## config.mk

```make
export PLATFORM = asap7
export DESIGN_NAME = dmem_arbiter_flat
export DESIGN_NICKNAME = d
export VERILOG_FILES = /design/src/rtl/dmem_pkg.sv /design/src/rtl/dmem_arbiter_if.sv /design/src/rtl/dmem_arbiter_rr_picker.sv /design/src/rtl/dmem_arbiter.sv /design/src/flat_wrapper.sv
export SDC_FILE = /design/constraint.sdc
export NUM_CORES = 1
export LEC_CHECK = 0
export ABC_AREA = 1
export BUFFER_PORTS_ARGS = -buffer_cell BUFx3_ASAP7_75t_R
export CORE_MARGIN = 1.5
export CORE_UTILIZATION = 51
export CORNER = TC
export CTS_CLUSTER_SIZE = 8
export DETAILED_ROUTE_END_ITERATION = 12
export PLACE_DENSITY_LB_ADDON = 0.1
export SYNTH_ARGS = -nofsm -noshare
export SYNTH_HDL_FRONTEND = slang
export SYNTH_SLANG_ARGS = --single-unit
```

## constraint.sdc

```tcl
# times in ps, capacitances in fF
create_clock -name clk -period 263 [get_ports clk]
set_input_delay 52.6 -clock clk [delete_from_list [all_inputs] [get_ports clk]]
set_output_delay 52.6 -clock clk [all_outputs]
set_load 2 [all_outputs]
```

## src/rtl/dmem_pkg.sv

```systemverilog
// Shared types and constants for the data-memory arbiter slice.
// Mask codes follow the load/store funct3 size/sign encoding.
package dmem_pkg;

  typedef enum logic [1:0] {
    IDLE   = 2'd0,
    ACCESS = 2'd1,
    RESP   = 2'd2
  } arb_state_e;

  localparam logic [2:0] MASK_B  = 3'b000;
  localparam logic [2:0] MASK_H  = 3'b001;
  localparam logic [2:0] MASK_W  = 3'b010;
  localparam logic [2:0] MASK_BU = 3'b100;
  localparam logic [2:0] MASK_HU = 3'b101;

  // Index width for n requesters, never narrower than one bit.
  function automatic int unsigned idx_w(input int unsigned n);
    return (n > 1) ? $clog2(n) : 1;
  endfunction

endpackage

```

## src/rtl/dmem_arbiter_if.sv

```systemverilog
// Requester-side and memory-side signal bundle of the data-memory arbiter.
// The slave modport is the arbiter's view; master is the surrounding system.
interface dmem_arbiter_if #(
  parameter int N_REQ  = 2,
  parameter int ADDR_W = 32,
  parameter int DATA_W = 32
);

  logic [N_REQ-1:0]        req;
  logic [N_REQ-1:0]        req_wr;
  logic [N_REQ*ADDR_W-1:0] req_addr;
  logic [N_REQ*DATA_W-1:0] req_wdata;
  logic [N_REQ*3-1:0]      req_mask;
  logic [N_REQ-1:0]        ack;
  logic [DATA_W-1:0]       rdata;
  logic                    busy;

  logic [ADDR_W-1:0]       mem_addr;
  logic [DATA_W-1:0]       mem_wdata;
  logic [2:0]              mem_mask;
  logic                    mem_wr_en;
  logic                    mem_rd_en;
  logic [DATA_W-1:0]       mem_rdata;

  modport slave (
    input  req, req_wr, req_addr, req_wdata, req_mask, mem_rdata,
    output ack, rdata, busy, mem_addr, mem_wdata, mem_mask, mem_wr_en, mem_rd_en
  );

  modport master (
    output req, req_wr, req_addr, req_wdata, req_mask, mem_rdata,
    input  ack, rdata, busy, mem_addr, mem_wdata, mem_mask, mem_wr_en, mem_rd_en
  );

endinterface

```

## src/rtl/dmem_arbiter_rr_picker.sv

```systemverilog
// Combinational round-robin picker: first set request at or after ptr,
// wrapping from N-1 back to 0. Returns one-hot grant and its index.
module rr_picker
  import dmem_pkg::*;
#(
  parameter int N  = 2,
  parameter int IW = idx_w(N)
) (
  input  logic [N-1:0]  req,
  input  logic [IW-1:0] ptr,
  output logic [N-1:0]  gnt,
  output logic [IW-1:0] idx
);

  logic found;
  int   cand;

  always_comb begin
    gnt   = '0;
    idx   = '0;
    found = 1'b0;
    cand  = 0;
    for (int k = 0; k < N; k++) begin
      cand = int'(ptr) + k;
      if (cand >= N) begin
        cand = cand - N;
      end
      if (!found && req[cand]) begin
        found     = 1'b1;
        idx       = IW'(cand);
        gnt[cand] = 1'b1;
      end
    end
  end

endmodule

```

## src/rtl/dmem_arbiter.sv

```systemverilog
// Round-robin sequencer sharing one single-port data memory among N_REQ requesters:
// IDLE picks and latches a winner, ACCESS drives the memory for a full clock, RESP acks.
module dmem_arbiter
  import dmem_pkg::*;
#(
  parameter int N_REQ  = 2,
  parameter int ADDR_W = 32,
  parameter int DATA_W = 32
) (
  input  logic           clk,
  input  logic           reset_n,
  dmem_arbiter_if.slave  bus
);

  localparam int IW = idx_w(N_REQ);

  logic [ADDR_W-1:0] addr_arr  [N_REQ];
  logic [DATA_W-1:0] wdata_arr [N_REQ];
  logic [2:0]        mask_arr  [N_REQ];

  genvar gi;
  generate
    for (gi = 0; gi < N_REQ; gi++) begin : g_unpack
      assign addr_arr[gi]  = bus.req_addr[gi*ADDR_W +: ADDR_W];
      assign wdata_arr[gi] = bus.req_wdata[gi*DATA_W +: DATA_W];
      assign mask_arr[gi]  = bus.req_mask[gi*3 +: 3];
    end
  endgenerate

  arb_state_e        state_q, state_d;
  logic [IW-1:0]     ptr_q, ptr_d;
  logic [IW-1:0]     idx_q, idx_d;
  logic [N_REQ-1:0]  gnt_q, gnt_d;
  logic              wr_q, wr_d;
  logic [ADDR_W-1:0] addr_q, addr_d;
  logic [DATA_W-1:0] wdata_q, wdata_d;
  logic [2:0]        mask_q, mask_d;
  logic [DATA_W-1:0] rdata_q, rdata_d;

  logic [N_REQ-1:0]  pick_gnt;
  logic [IW-1:0]     pick_idx;

  rr_picker #(
    .N  (N_REQ),
    .IW (IW)
  ) u_picker (
    .req (bus.req),
    .ptr (ptr_q),
    .gnt (pick_gnt),
    .idx (pick_idx)
  );

  always_ff @(posedge clk or negedge reset_n) begin
    if (!reset_n) begin
      state_q <= IDLE;
      ptr_q   <= '0;
      idx_q   <= '0;
      gnt_q   <= '0;
      wr_q    <= 1'b0;
      addr_q  <= '0;
      wdata_q <= '0;
      mask_q  <= '0;
      rdata_q <= '0;
    end else begin
      state_q <= state_d;
      ptr_q   <= ptr_d;
      idx_q   <= idx_d;
      gnt_q   <= gnt_d;
      wr_q    <= wr_d;
      addr_q  <= addr_d;
      wdata_q <= wdata_d;
      mask_q  <= mask_d;
      rdata_q <= rdata_d;
    end
  end

  // Request fields are captured in IDLE so a requester dropping req later cannot cancel.
  always_comb begin
    state_d = state_q;
    ptr_d   = ptr_q;
    idx_d   = idx_q;
    gnt_d   = gnt_q;
    wr_d    = wr_q;
    addr_d  = addr_q;
    wdata_d = wdata_q;
    mask_d  = mask_q;
    rdata_d = rdata_q;
    case (state_q)
      IDLE: begin
        if (|bus.req) begin
          idx_d   = pick_idx;
          gnt_d   = pick_gnt;
          wr_d    = bus.req_wr[pick_idx];
          addr_d  = addr_arr[pick_idx];
          wdata_d = wdata_arr[pick_idx];
          mask_d  = mask_arr[pick_idx];
          state_d = ACCESS;
        end
      end
      ACCESS: begin
        rdata_d = wr_q ? '0 : bus.mem_rdata;
        ptr_d   = (idx_q == IW'(N_REQ - 1)) ? '0 : idx_q + 1'b1;
        state_d = RESP;
      end
      RESP: begin
        state_d = IDLE;
      end
      default: begin
        state_d = IDLE;
      end
    endcase
  end

  // Memory controls decode straight from state so an async reset drops them at once.
  always_comb begin
    bus.ack       = '0;
    bus.busy      = (state_q != IDLE);
    bus.mem_addr  = '0;
    bus.mem_wdata = '0;
    bus.mem_mask  = '0;
    bus.mem_wr_en = 1'b0;
    bus.mem_rd_en = 1'b0;
    case (state_q)
      ACCESS: begin
        bus.mem_addr  = addr_q;
        bus.mem_wdata = wdata_q;
        bus.mem_mask  = mask_q;
        bus.mem_wr_en = wr_q;
        bus.mem_rd_en = !wr_q;
      end
      RESP: begin
        bus.ack = gnt_q;
      end
      default: ;
    endcase
  end

  assign bus.rdata = rdata_q;

endmodule

```

## src/flat_wrapper.sv

```systemverilog
// flat-port wrapper written by rule: the top's interface ports become plain ports
module dmem_arbiter_flat import dmem_pkg::*;
#(
  parameter int N_REQ  = 2,
  parameter int ADDR_W = 32,
  parameter int DATA_W = 32
)
  (clk, reset_n, bus_req, bus_req_wr, bus_req_addr, bus_req_wdata, bus_req_mask, bus_mem_rdata, bus_ack, bus_rdata, bus_busy, bus_mem_addr, bus_mem_wdata, bus_mem_mask, bus_mem_wr_en, bus_mem_rd_en);
  dmem_arbiter_if #(.N_REQ(N_REQ), .ADDR_W(ADDR_W), .DATA_W(DATA_W)) bus_i ();
  input  logic clk;
  input  logic reset_n;
  input wire logic [$bits(bus_i.req)-1:0] bus_req;
  input wire logic [$bits(bus_i.req_wr)-1:0] bus_req_wr;
  input wire logic [$bits(bus_i.req_addr)-1:0] bus_req_addr;
  input wire logic [$bits(bus_i.req_wdata)-1:0] bus_req_wdata;
  input wire logic [$bits(bus_i.req_mask)-1:0] bus_req_mask;
  input wire logic [$bits(bus_i.mem_rdata)-1:0] bus_mem_rdata;
  output wire logic [$bits(bus_i.ack)-1:0] bus_ack;
  output wire logic [$bits(bus_i.rdata)-1:0] bus_rdata;
  output wire logic [$bits(bus_i.busy)-1:0] bus_busy;
  output wire logic [$bits(bus_i.mem_addr)-1:0] bus_mem_addr;
  output wire logic [$bits(bus_i.mem_wdata)-1:0] bus_mem_wdata;
  output wire logic [$bits(bus_i.mem_mask)-1:0] bus_mem_mask;
  output wire logic [$bits(bus_i.mem_wr_en)-1:0] bus_mem_wr_en;
  output wire logic [$bits(bus_i.mem_rd_en)-1:0] bus_mem_rd_en;
  assign bus_i.req = bus_req;
  assign bus_i.req_wr = bus_req_wr;
  assign bus_i.req_addr = bus_req_addr;
  assign bus_i.req_wdata = bus_req_wdata;
  assign bus_i.req_mask = bus_req_mask;
  assign bus_i.mem_rdata = bus_mem_rdata;
  assign bus_ack = bus_i.ack;
  assign bus_rdata = bus_i.rdata;
  assign bus_busy = bus_i.busy;
  assign bus_mem_addr = bus_i.mem_addr;
  assign bus_mem_wdata = bus_i.mem_wdata;
  assign bus_mem_mask = bus_i.mem_mask;
  assign bus_mem_wr_en = bus_i.mem_wr_en;
  assign bus_mem_rd_en = bus_i.mem_rd_en;
  dmem_arbiter #(.N_REQ(N_REQ), .ADDR_W(ADDR_W), .DATA_W(DATA_W)) u_core (.clk(clk), .reset_n(reset_n), .bus(bus_i));
endmodule
```

### Word level (Yosys, flattened, before mapping)

Index checks and enable logic that the tools add are counted.

* flip-flop bits (word level): 106

* add/subtract/negate cells: 4
* magnitude comparators: 8
* eq/ne operators: 3
* muxes and demuxes: 38
* bitwise logic cells: 2
* reductions and logical operators: 9

Operators by type and width (count)
* 2-to-1 mux 32 bit: 11
* greater-or-equal comparator 32 x 1 -> 1 bit (second input constant): 2
* less-than comparator 32 x 3 -> 1 bit (second input constant): 2
* 2-to-1 mux 1 bit: 16
* 2-to-1 mux 3 bit: 4
* 2-to-1 mux 2 bit: 4
* greater-or-equal comparator 2 bit (second input constant): 2
* one-hot mux 2 bit (2 select lines): 1
* logical AND 1 bit: 3
* subtractor 1 x 2 -> 3 bit (second input constant): 1
* subtractor 2 x 2 -> 3 bit (second input constant): 1
* adder 1 x 1 -> 2 bit (second input constant): 1
* demux 1 bit (select 1 bit): 2
* == test 2 x 1 -> 1 bit (second input constant): 1
* == test 2 bit (second input constant): 1
* greater-or-equal comparator 1 x 2 -> 1 bit (second input constant): 1
* zero test 1 bit: 2
* zero test 2 bit: 1
* less-than comparator 1 x 2 -> 1 bit (second input constant): 1
* inequality test 2 x 1 -> 1 bit (second input constant): 1
* NOT 1 -> 2 bit: 1
* bitwise OR 2 bit: 1
* AND reduction 2 bit: 1
* nonzero test 2 bit: 1
* other kinds (2): 2

### Depth between registers and ports, before layout

Gate-level depths: netlist of the first run.

* depth in word-level cells: 13
* mapped depth: 6
* gate-level depth less buffers: 5

### Modules after synthesis

A second synthesis of the first run with hierarchy kept.

* cell total of the unflattened synthesis: 867
* area total of the unflattened synthesis: 103.722 um2

By module, submodules not included
* dmem_arbiter: instances 1, cells an instance 861, area each 103.241 um2
* rr_picker: instances 1, cells an instance 6, area each 0.481 um2

### Least setup slack after synthesis of the first run

No wires, ideal clock.

* path kind: reg2out
* from: register u_core.state_q[1]
* to: output bus_mem_addr[0]
* arrival: 198.9 ps
* setup slack: 11.5 ps
* cell stages (with the launch flop): 6
* cells stage by stage: DFFASRHQNx1 -> INVx1 -> NOR2x1 -> BUFx2 -> BUFx2 -> AND2x2

* word-level cells in the longest chain between the ends: 2

Ends and longest elaborated chain
* from (decl): line dmem_arbiter.sv:30 `arb_state_e state_q, state_d;`
* from (signal assigned): line dmem_arbiter.sv:65 `state_q <= state_d;`
* == test 2 x 1 -> 1 bit: line dmem_arbiter.sv:123 `case (state_q)`
* 2-to-1 mux 32 bit: line dmem_arbiter.sv:123
* to (decl): line flat_wrapper.sv:21 `output wire logic [$bits(bus_i.mem_addr)-1:0] bus_mem_addr;`

No other way between the ends.

### Final worst setup path of the first run

* from: register u_core.state_q[1]
* to: output bus_mem_rd_en

* word-level cells in the longest chain between the ends: 2

Ends and longest elaborated chain
* == test 2 x 1 -> 1 bit: line dmem_arbiter.sv:123
* 2-to-1 mux 1 bit: line dmem_arbiter.sv:123
* to (decl): line flat_wrapper.sv:25 `output wire logic [$bits(bus_i.mem_rd_en)-1:0] bus_mem_rd_en;`

No other way between the ends.

==> flow_metrics.env, run 1 <==
export IMPL_status="complete, but fails checks"
export IMPL_violations="setup timing"
export IMPL_die_h_um=16.5
export IMPL_leakage_nw=118
export IMPL_diodes=0
export IMPL_period_needed_ps=317
export IMPL_crit_type="reg -> out"
export IMPL_final_common_cell="BUFx3"
export IMPL_synth_area_leader_cell="DFFASRHQNx1"
export IMPL_root_buffer="BUFx4"
export IMPL_hpwl_um=1860
export IMPL_die_area_um2=274
export IMPL_synth_avg_cell_area_um2=0.136
export IMPL_io_buffer_count=275
export IMPL_crit_arrival_ps=265
export IMPL_setup_worst_path_start_class="flip-flop"
export IMPL_hold_violations=0
export IMPL_cts_buffers=9
export IMPL_wire_per_inst_um=2.10
export IMPL_ctsLongestPathBuffers=2
export IMPL_place_area_um2=124
export IMPL_slew_headroom=0.290
export IMPL_start_util=0.524
export IMPL_worst_slack_ps=-54.2
export IMPL_critical_path_endpoint_type="primary output"
export IMPL_synth_comb_area_leader="compound AO/OA/AOI/OAI gates"
export IMPL_final_cell_mix="278 x BUFx3, 207 x OAI21x1, 169 x BUFx2"
export IMPL_rsz0062_at_grt="true"
export IMPL_yosysWarningCount=1
export IMPL_fmax_ghz=3.15
export IMPL_reg2reg_to="u_core.bus.rdata[3]"
export IMPL_cp_max_fo=18
export IMPL_stdcell_area_um2=145
export IMPL_timing_critical_path_from="u_core.state_q[1]"
export IMPL_period_share=1.21
export IMPL_ir_drop_mv=8.00
export IMPL_cp_endpoint="bus_mem_rd_en"
export IMPL_wl_m2_um=938
export IMPL_synth_cell_type_count=13
export IMPL_syn_area_um2=93.6
export IMPL_grt_usage=0.120
export IMPL_ys_seq_elements=105
export IMPL_vias_per_cell=6.43
export IMPL_r2r_start="u_core.state_q[1]"
export IMPL_worstHoldPathType="in -> async"
export IMPL_p_per_area_nw_per_um2=22500
export IMPL_cts_sinks=105
export IMPL_drt_initial_drc_count=161
export IMPL_worst_r2r_setup_slack_ps=-2
export IMPL_path_clk_slew_ps=33
export IMPL_grt_pass1_vias=8068
export IMPL_yosys_area_share_simple=0.105
export IMPL_fillers=827
export IMPL_via_count=8612
export IMPL_skew_ps=5.35
export IMPL_synth_area_leaders="DFFASRHQNx1 43%, OAI21x1 26%, AOI21x1 8.5%"
export IMPL_grt_overflow=0
export IMPL_wl_m4_um=370
export IMPL_ant_nets=0
export IMPL_remaining_drc_errors=0
export IMPL_synthCells=689
export IMPL_synthAdderAreaFrac=0
export IMPL_coreArea_um2=179
export IMPL_grt_max_degree=70
export IMPL_synthXorXnorAreaFrac=0
export IMPL_wl_m3_um=1320
export IMPL_netlist_area_leader_share=0.425
export IMPL_reg2reg_depth=9
export IMPL_drv_cap=0
export IMPL_dieWidth_um=16.5
export IMPL_fin_util=0.812
export IMPL_rows=49
export IMPL_io_pins=276
export IMPL_first_pass_iters=3
export IMPL_yosysSeqAreaShare=0.425
export IMPL_wirelength_um=2810
export IMPL_tns_ps=-3535
export IMPL_grt_pass1_wl_um=4310
export IMPL_clk_latency_ps=68
export IMPL_cts_tree="built"
export IMPL_tightest_slew_ps=227
export IMPL_setup_viol=74
export IMPL_synth_compound_area_frac=0.373
export IMPL_final_max_slew_viol_count=0
export IMPL_nNetsFinal=1409
export IMPL_drive_gt1_frac=0.477
export IMPL_gp_congestion=0.566
export IMPL_syn2layout_area_growth_pct=54.9
export IMPL_required_ps=210
export IMPL_cts_max_level=3
synthesized netlist by cell type, drive strengths merged:
| library cell | number |
|---|---|
| NOR2 | 36 |
| OAI21 | 207 |
| AND3 | 2 |
| TIEHI | 1 |
| AO21 | 33 |
| DFFASRHQN | 105 |
| INV | 106 |
| AOI21 | 68 |
| BUF | 58 |
| NAND2 | 4 |
| AND2 | 69 |
timing repair:
| action | CTS | global route |
|---|---|---|
| setup buffers | 10 | 5 |
| pin swaps | 3 | 2 |
| cloned | 5 | 6 |
| hold buffers | 166 | 3 |
| endpoints found under the setup margin | 71 | 152 |
| resized for setup | 40 | 40 |
| hold endpoints to repair | 131 | 3 |
sequential cells by signal (all words and copies together) (netlist names):
signal,flops
u_core.addr_q,32
u_core.mask_q,3
u_core.state_q,2
u_core.ptr_q,1
u_core.bus.rdata,32
u_core.wr_q,1
u_core.gnt_q,2
u_core.wdata_q,32
worst max-delay path, cell delays in order (launching register included):
cell,delay [ps]
DFFASRHQNx1,70
INVx2,18
NOR2x2,24
BUFx12f,28
NAND2x1,16
INVx2,13
BUFx3,21
power breakdown:
part	total [mW]	switching [mW]	internal, mW
registers	0.887	0.107	0.780
logic	2.11	1.11	0.996
clock network	0.264	0.175	0.0893
through the flow:
stage          worst slack [ps]  instances  hold WS [ps]  total power, mW
2_1_floorplan              11.5        793          31.4             2.17
3_3_place_gp               10.1       1129          56.7             2.64
3_5_place_dp               4.18       1129          57.0             2.65
4_1_cts                   -49.3       1326        0.0787             3.09
5_1_grt                   -63.3       1340          3.48             3.38
6_report                  -54.2       1340          5.38             3.26
how the worst min path moves through the flow:
stage                      endpoint               from  cells past startpoint
3_3_place_gp        u_core.gnt_q[0]    u_core.gnt_q[0]                      1
6_report       u_core.bus.rdata[13]            reset_n                      2
2_1_floorplan      u_core.addr_q[0]            reset_n                      0
5_1_grt        u_core.bus.rdata[13]            reset_n                      2
3_5_place_dp        u_core.gnt_q[0]    u_core.gnt_q[0]                      1
4_1_cts           u_core.wdata_q[8]  bus_req_wdata[40]                      3
cells by family after synthesis:
family,Yosys count
AO/OA/AOI/OAI,308
buffers and inverters,164
flip-flops,105
other,1
AND/OR/NAND/NOR,111
final cells by class:
class                           instances  area (um2)  area share
Tie cell                              105        4.59      0.0317
Tap cell                               98        2.86      0.0197
Clock inverter                          6       0.816     0.00563
Sequential cell                       105        39.8       0.274
Multi-Input combinational cell        419        45.8       0.316
Clock buffer                           10        1.09     0.00754
Timing Repair Buffer                  491        45.3       0.313
Inverter                              106        4.67      0.0322
layer usage:
| layer | global-route usage | vias to the layer above | part of all wire |
|---|---|---|---|
| M1 | - | 3206 | - |
| M2 | 0.267 | 4542 | 0.33 |
| M3 | 0.228 | 689 | 0.47 |
| M4 | 0.0444 | 169 | 0.13 |
| M5 | 0.0502 | 6 | 0.063 |
| M6 | 0 | 0 | 0 |
| M7 | 0 | - | 0 |
(Power assumes the default switching activity.)
==> inputs of run 2 (changes only) <==
--- a/config.mk
+++ b/config.mk
@@ -8,7 +8,7 @@
 export ABC_AREA = 1
 export BUFFER_PORTS_ARGS = -buffer_cell BUFx3_ASAP7_75t_R
 export CORE_MARGIN = 1.5
-export CORE_UTILIZATION = 51
+export CORE_UTILIZATION = 55
 export CORNER = TC
 export CTS_CLUSTER_SIZE = 8
 export DETAILED_ROUTE_END_ITERATION = 12
==> constraint.sdc (replaced) <==
# times in ps, capacitances in fF
create_clock -name clk -period 380 [get_ports clk]
set_input_delay 76 -clock clk [delete_from_list [all_inputs] [get_ports clk]]
set_output_delay 76 -clock clk [all_outputs]
set_load 2 [all_outputs]
==> run 2 against run 1 <==
  * Routed wire length shrank 15%
  * Sequential cell count is the same
  * Sequential power shrank 32%
  * Worst setup slack gained 65 ps
  * Worst hold slack gained 6.3 ps
  * Clock power shrank 34%
  * Clock skew shrank 1.0 ps
  * Non-clock buffer count shrank 199
  * Critical path depth shrank 3
  * Critical endpoint is now bus_busy
  * The flow now finishes without violations
  * Combinational power shrank 44%
  * Global-route usage shrank 0.75 points
  * Die area shrank 6.0%
==> flow_metrics.env, run 2 (synthesized netlist as in run 1, its figures left out) <==
export IMPL_root_buffer="BUFx4"
export IMPL_io_pins=276
export IMPL_syn2layout_area_growth_pct=33.5
export IMPL_start_util=0.567
export IMPL_cts_max_level=3
export IMPL_grt_overflow=0
export IMPL_drive_gt1_frac=0.363
export IMPL_io_buffer_count=275
export IMPL_r2r_start="u_core.state_q[0]"
export IMPL_stdcell_count=1136
export IMPL_wire_per_inst_um=2.10
export IMPL_period_share=0.971
export IMPL_leakage_nw=93.1
export IMPL_crit_type="reg -> out"
export IMPL_tns_ps=0
export IMPL_cts_buffers=9
export IMPL_vias_per_cell=6.59
export IMPL_setup_worst_path_start_class="flip-flop"
export IMPL_tightest_slew_ps=215
export IMPL_cp_max_fo=50
export IMPL_timing_critical_path_from="u_core.state_q[0]"
export IMPL_final_max_slew_viol_count=0
export IMPL_via_count=7488
export IMPL_wirelength_um=2380
export IMPL_wl_m2_um=779
export IMPL_gp_congestion=0.578
export IMPL_fillers=956
export IMPL_first_pass_iters=4
export IMPL_worstHoldPathType="in -> async"
export IMPL_grt_max_degree=106
export IMPL_status="complete, no violations"
export IMPL_dieWidth_um=16.0
export IMPL_setup_viol=0
export IMPL_grt_pass1_vias=7091
export IMPL_critical_path_endpoint_type="primary output"
export IMPL_dp_slack_ps=74.2
export IMPL_diodes=0
export IMPL_rsz0062_at_grt="false"
export IMPL_drv_cap=0
export IMPL_slew_headroom=0.328
export IMPL_hold_violations=0
export IMPL_cts_sinks=105
export IMPL_coreArea_um2=165
export IMPL_wl_m4_um=323
export IMPL_p_per_area_nw_per_um2=15800
export IMPL_drt_initial_drc_count=141
export IMPL_crit_arrival_ps=293
export IMPL_p_clk_frac=0.088
export IMPL_switching_share=0.447
export IMPL_p_int_mw=1.09
export IMPL_period_needed_ps=369
export IMPL_dp_cells=1120
export IMPL_required_ps=304
export IMPL_nNetsFinal=1210
export IMPL_remaining_drc_errors=0
export IMPL_grt_usage=0.112
export IMPL_grt_pass1_wl_um=3750
export IMPL_pwr_share_seq=0.307
export IMPL_wl_m3_um=1040
export IMPL_worst_r2r_setup_slack_ps=86
export IMPL_skew_ps=4.30
export IMPL_die_area_um2=258
export IMPL_power_frac_comb=0.605
export IMPL_cts_tree="built"
export IMPL_rows=47
export IMPL_path_clk_slew_ps=33
export IMPL_final_common_cell="BUFx3"
export IMPL_final_cell_mix="282 x BUFx3, 207 x OAI21x1, 106 x INVx1"
export IMPL_hpwl_um=1790
export IMPL_worst_slack_ps=11.0
export IMPL_die_h_um=16.0
export IMPL_ctsLongestPathBuffers=2
export IMPL_ir_drop_mv=4.53
export IMPL_clk_latency_ps=67
export IMPL_p_switching_uw=883
export IMPL_ant_nets=0
export IMPL_fmax_ghz=2.71
[run 2: cell types whose count changed in the layout (fill, tap and decap cells not counted), moves of 3 or more]
cell,previous run,this run
BUFx2,169,0
BUFx12f,15,0
BUFx6f,22,8
NOR2x1,22,34
NOR2x2,14,2
BUFx3,278,282
BUFx10,4,1
[run 2: worst max-delay path, cell delays in order, from the launching register on]
cell	delay, ps
DFFASRHQNx1	77
NAND2x1	35
BUFx8	52
BUFx3	38
[run 2: area by class of cell]
cell class | count | area (um2) | share of cell area
well taps | 94 | 2.74 | 0.0219
clock inverters | 6 | 1.06 | 0.00852
tie cells | 105 | 4.59 | 0.0367
clock buffers | 9 | 0.919 | 0.00735
repair buffers | 292 | 26.2 | 0.210
inverters | 106 | 4.64 | 0.0371
multi-input cells | 419 | 45.0 | 0.360
flip-flops and latches | 105 | 39.8 | 0.318
[run 2: worst paths after layout]
kind,endpoint,depth (start not counted)
setup / recovery,bus_busy,3
hold / removal,u_core.wdata_q[18],2
setup reg to reg,u_core.gnt_q[1],5
hold reg to reg,u_core.gnt_q[0],1
max in group asynchronous,u_core.bus.rdata[16],2
min in group clk,u_core.wdata_q[26],3
[run 2: metrics by stage]
step                       util  power, mW  hold WS (ps)  cell area [um2]
after floorplan               -       1.50          54.8             98.2
after global placement    0.742       1.80          56.8              123
after detailed placement  0.742       1.81          58.3              123
after CTS                 0.755       1.98          16.0              125
after global routing      0.757       2.06          12.2              125
final                     0.757       1.97          11.7              125
[run 2: what timing repair did]
item | 4_1_cts | 5_1_grt
hold buffers | 0 | 0
setup buffers | 0 | 1
setup endpoints to repair | 32 | 34
resized for setup | 2 | 7
[run 2: power by group through the flow]
stage               Sequential [mW]  Clock (mW)  Combinational [mW]
floorplan                     0.611           0               0.892
global placement              0.616           0                1.18
detailed placement            0.618           0                1.19
CTS                           0.607       0.175                1.19
global route                  0.615       0.185                1.26
finish                        0.607       0.173                1.19
[run 2: routing by layer]
metal  track usage  vias to the layer above
M1               -                     2807
M2           0.245                     3862
M3           0.196                      638
M4          0.0482                      179
M5          0.0704                        2
M6               0                        0
M7               0                        -
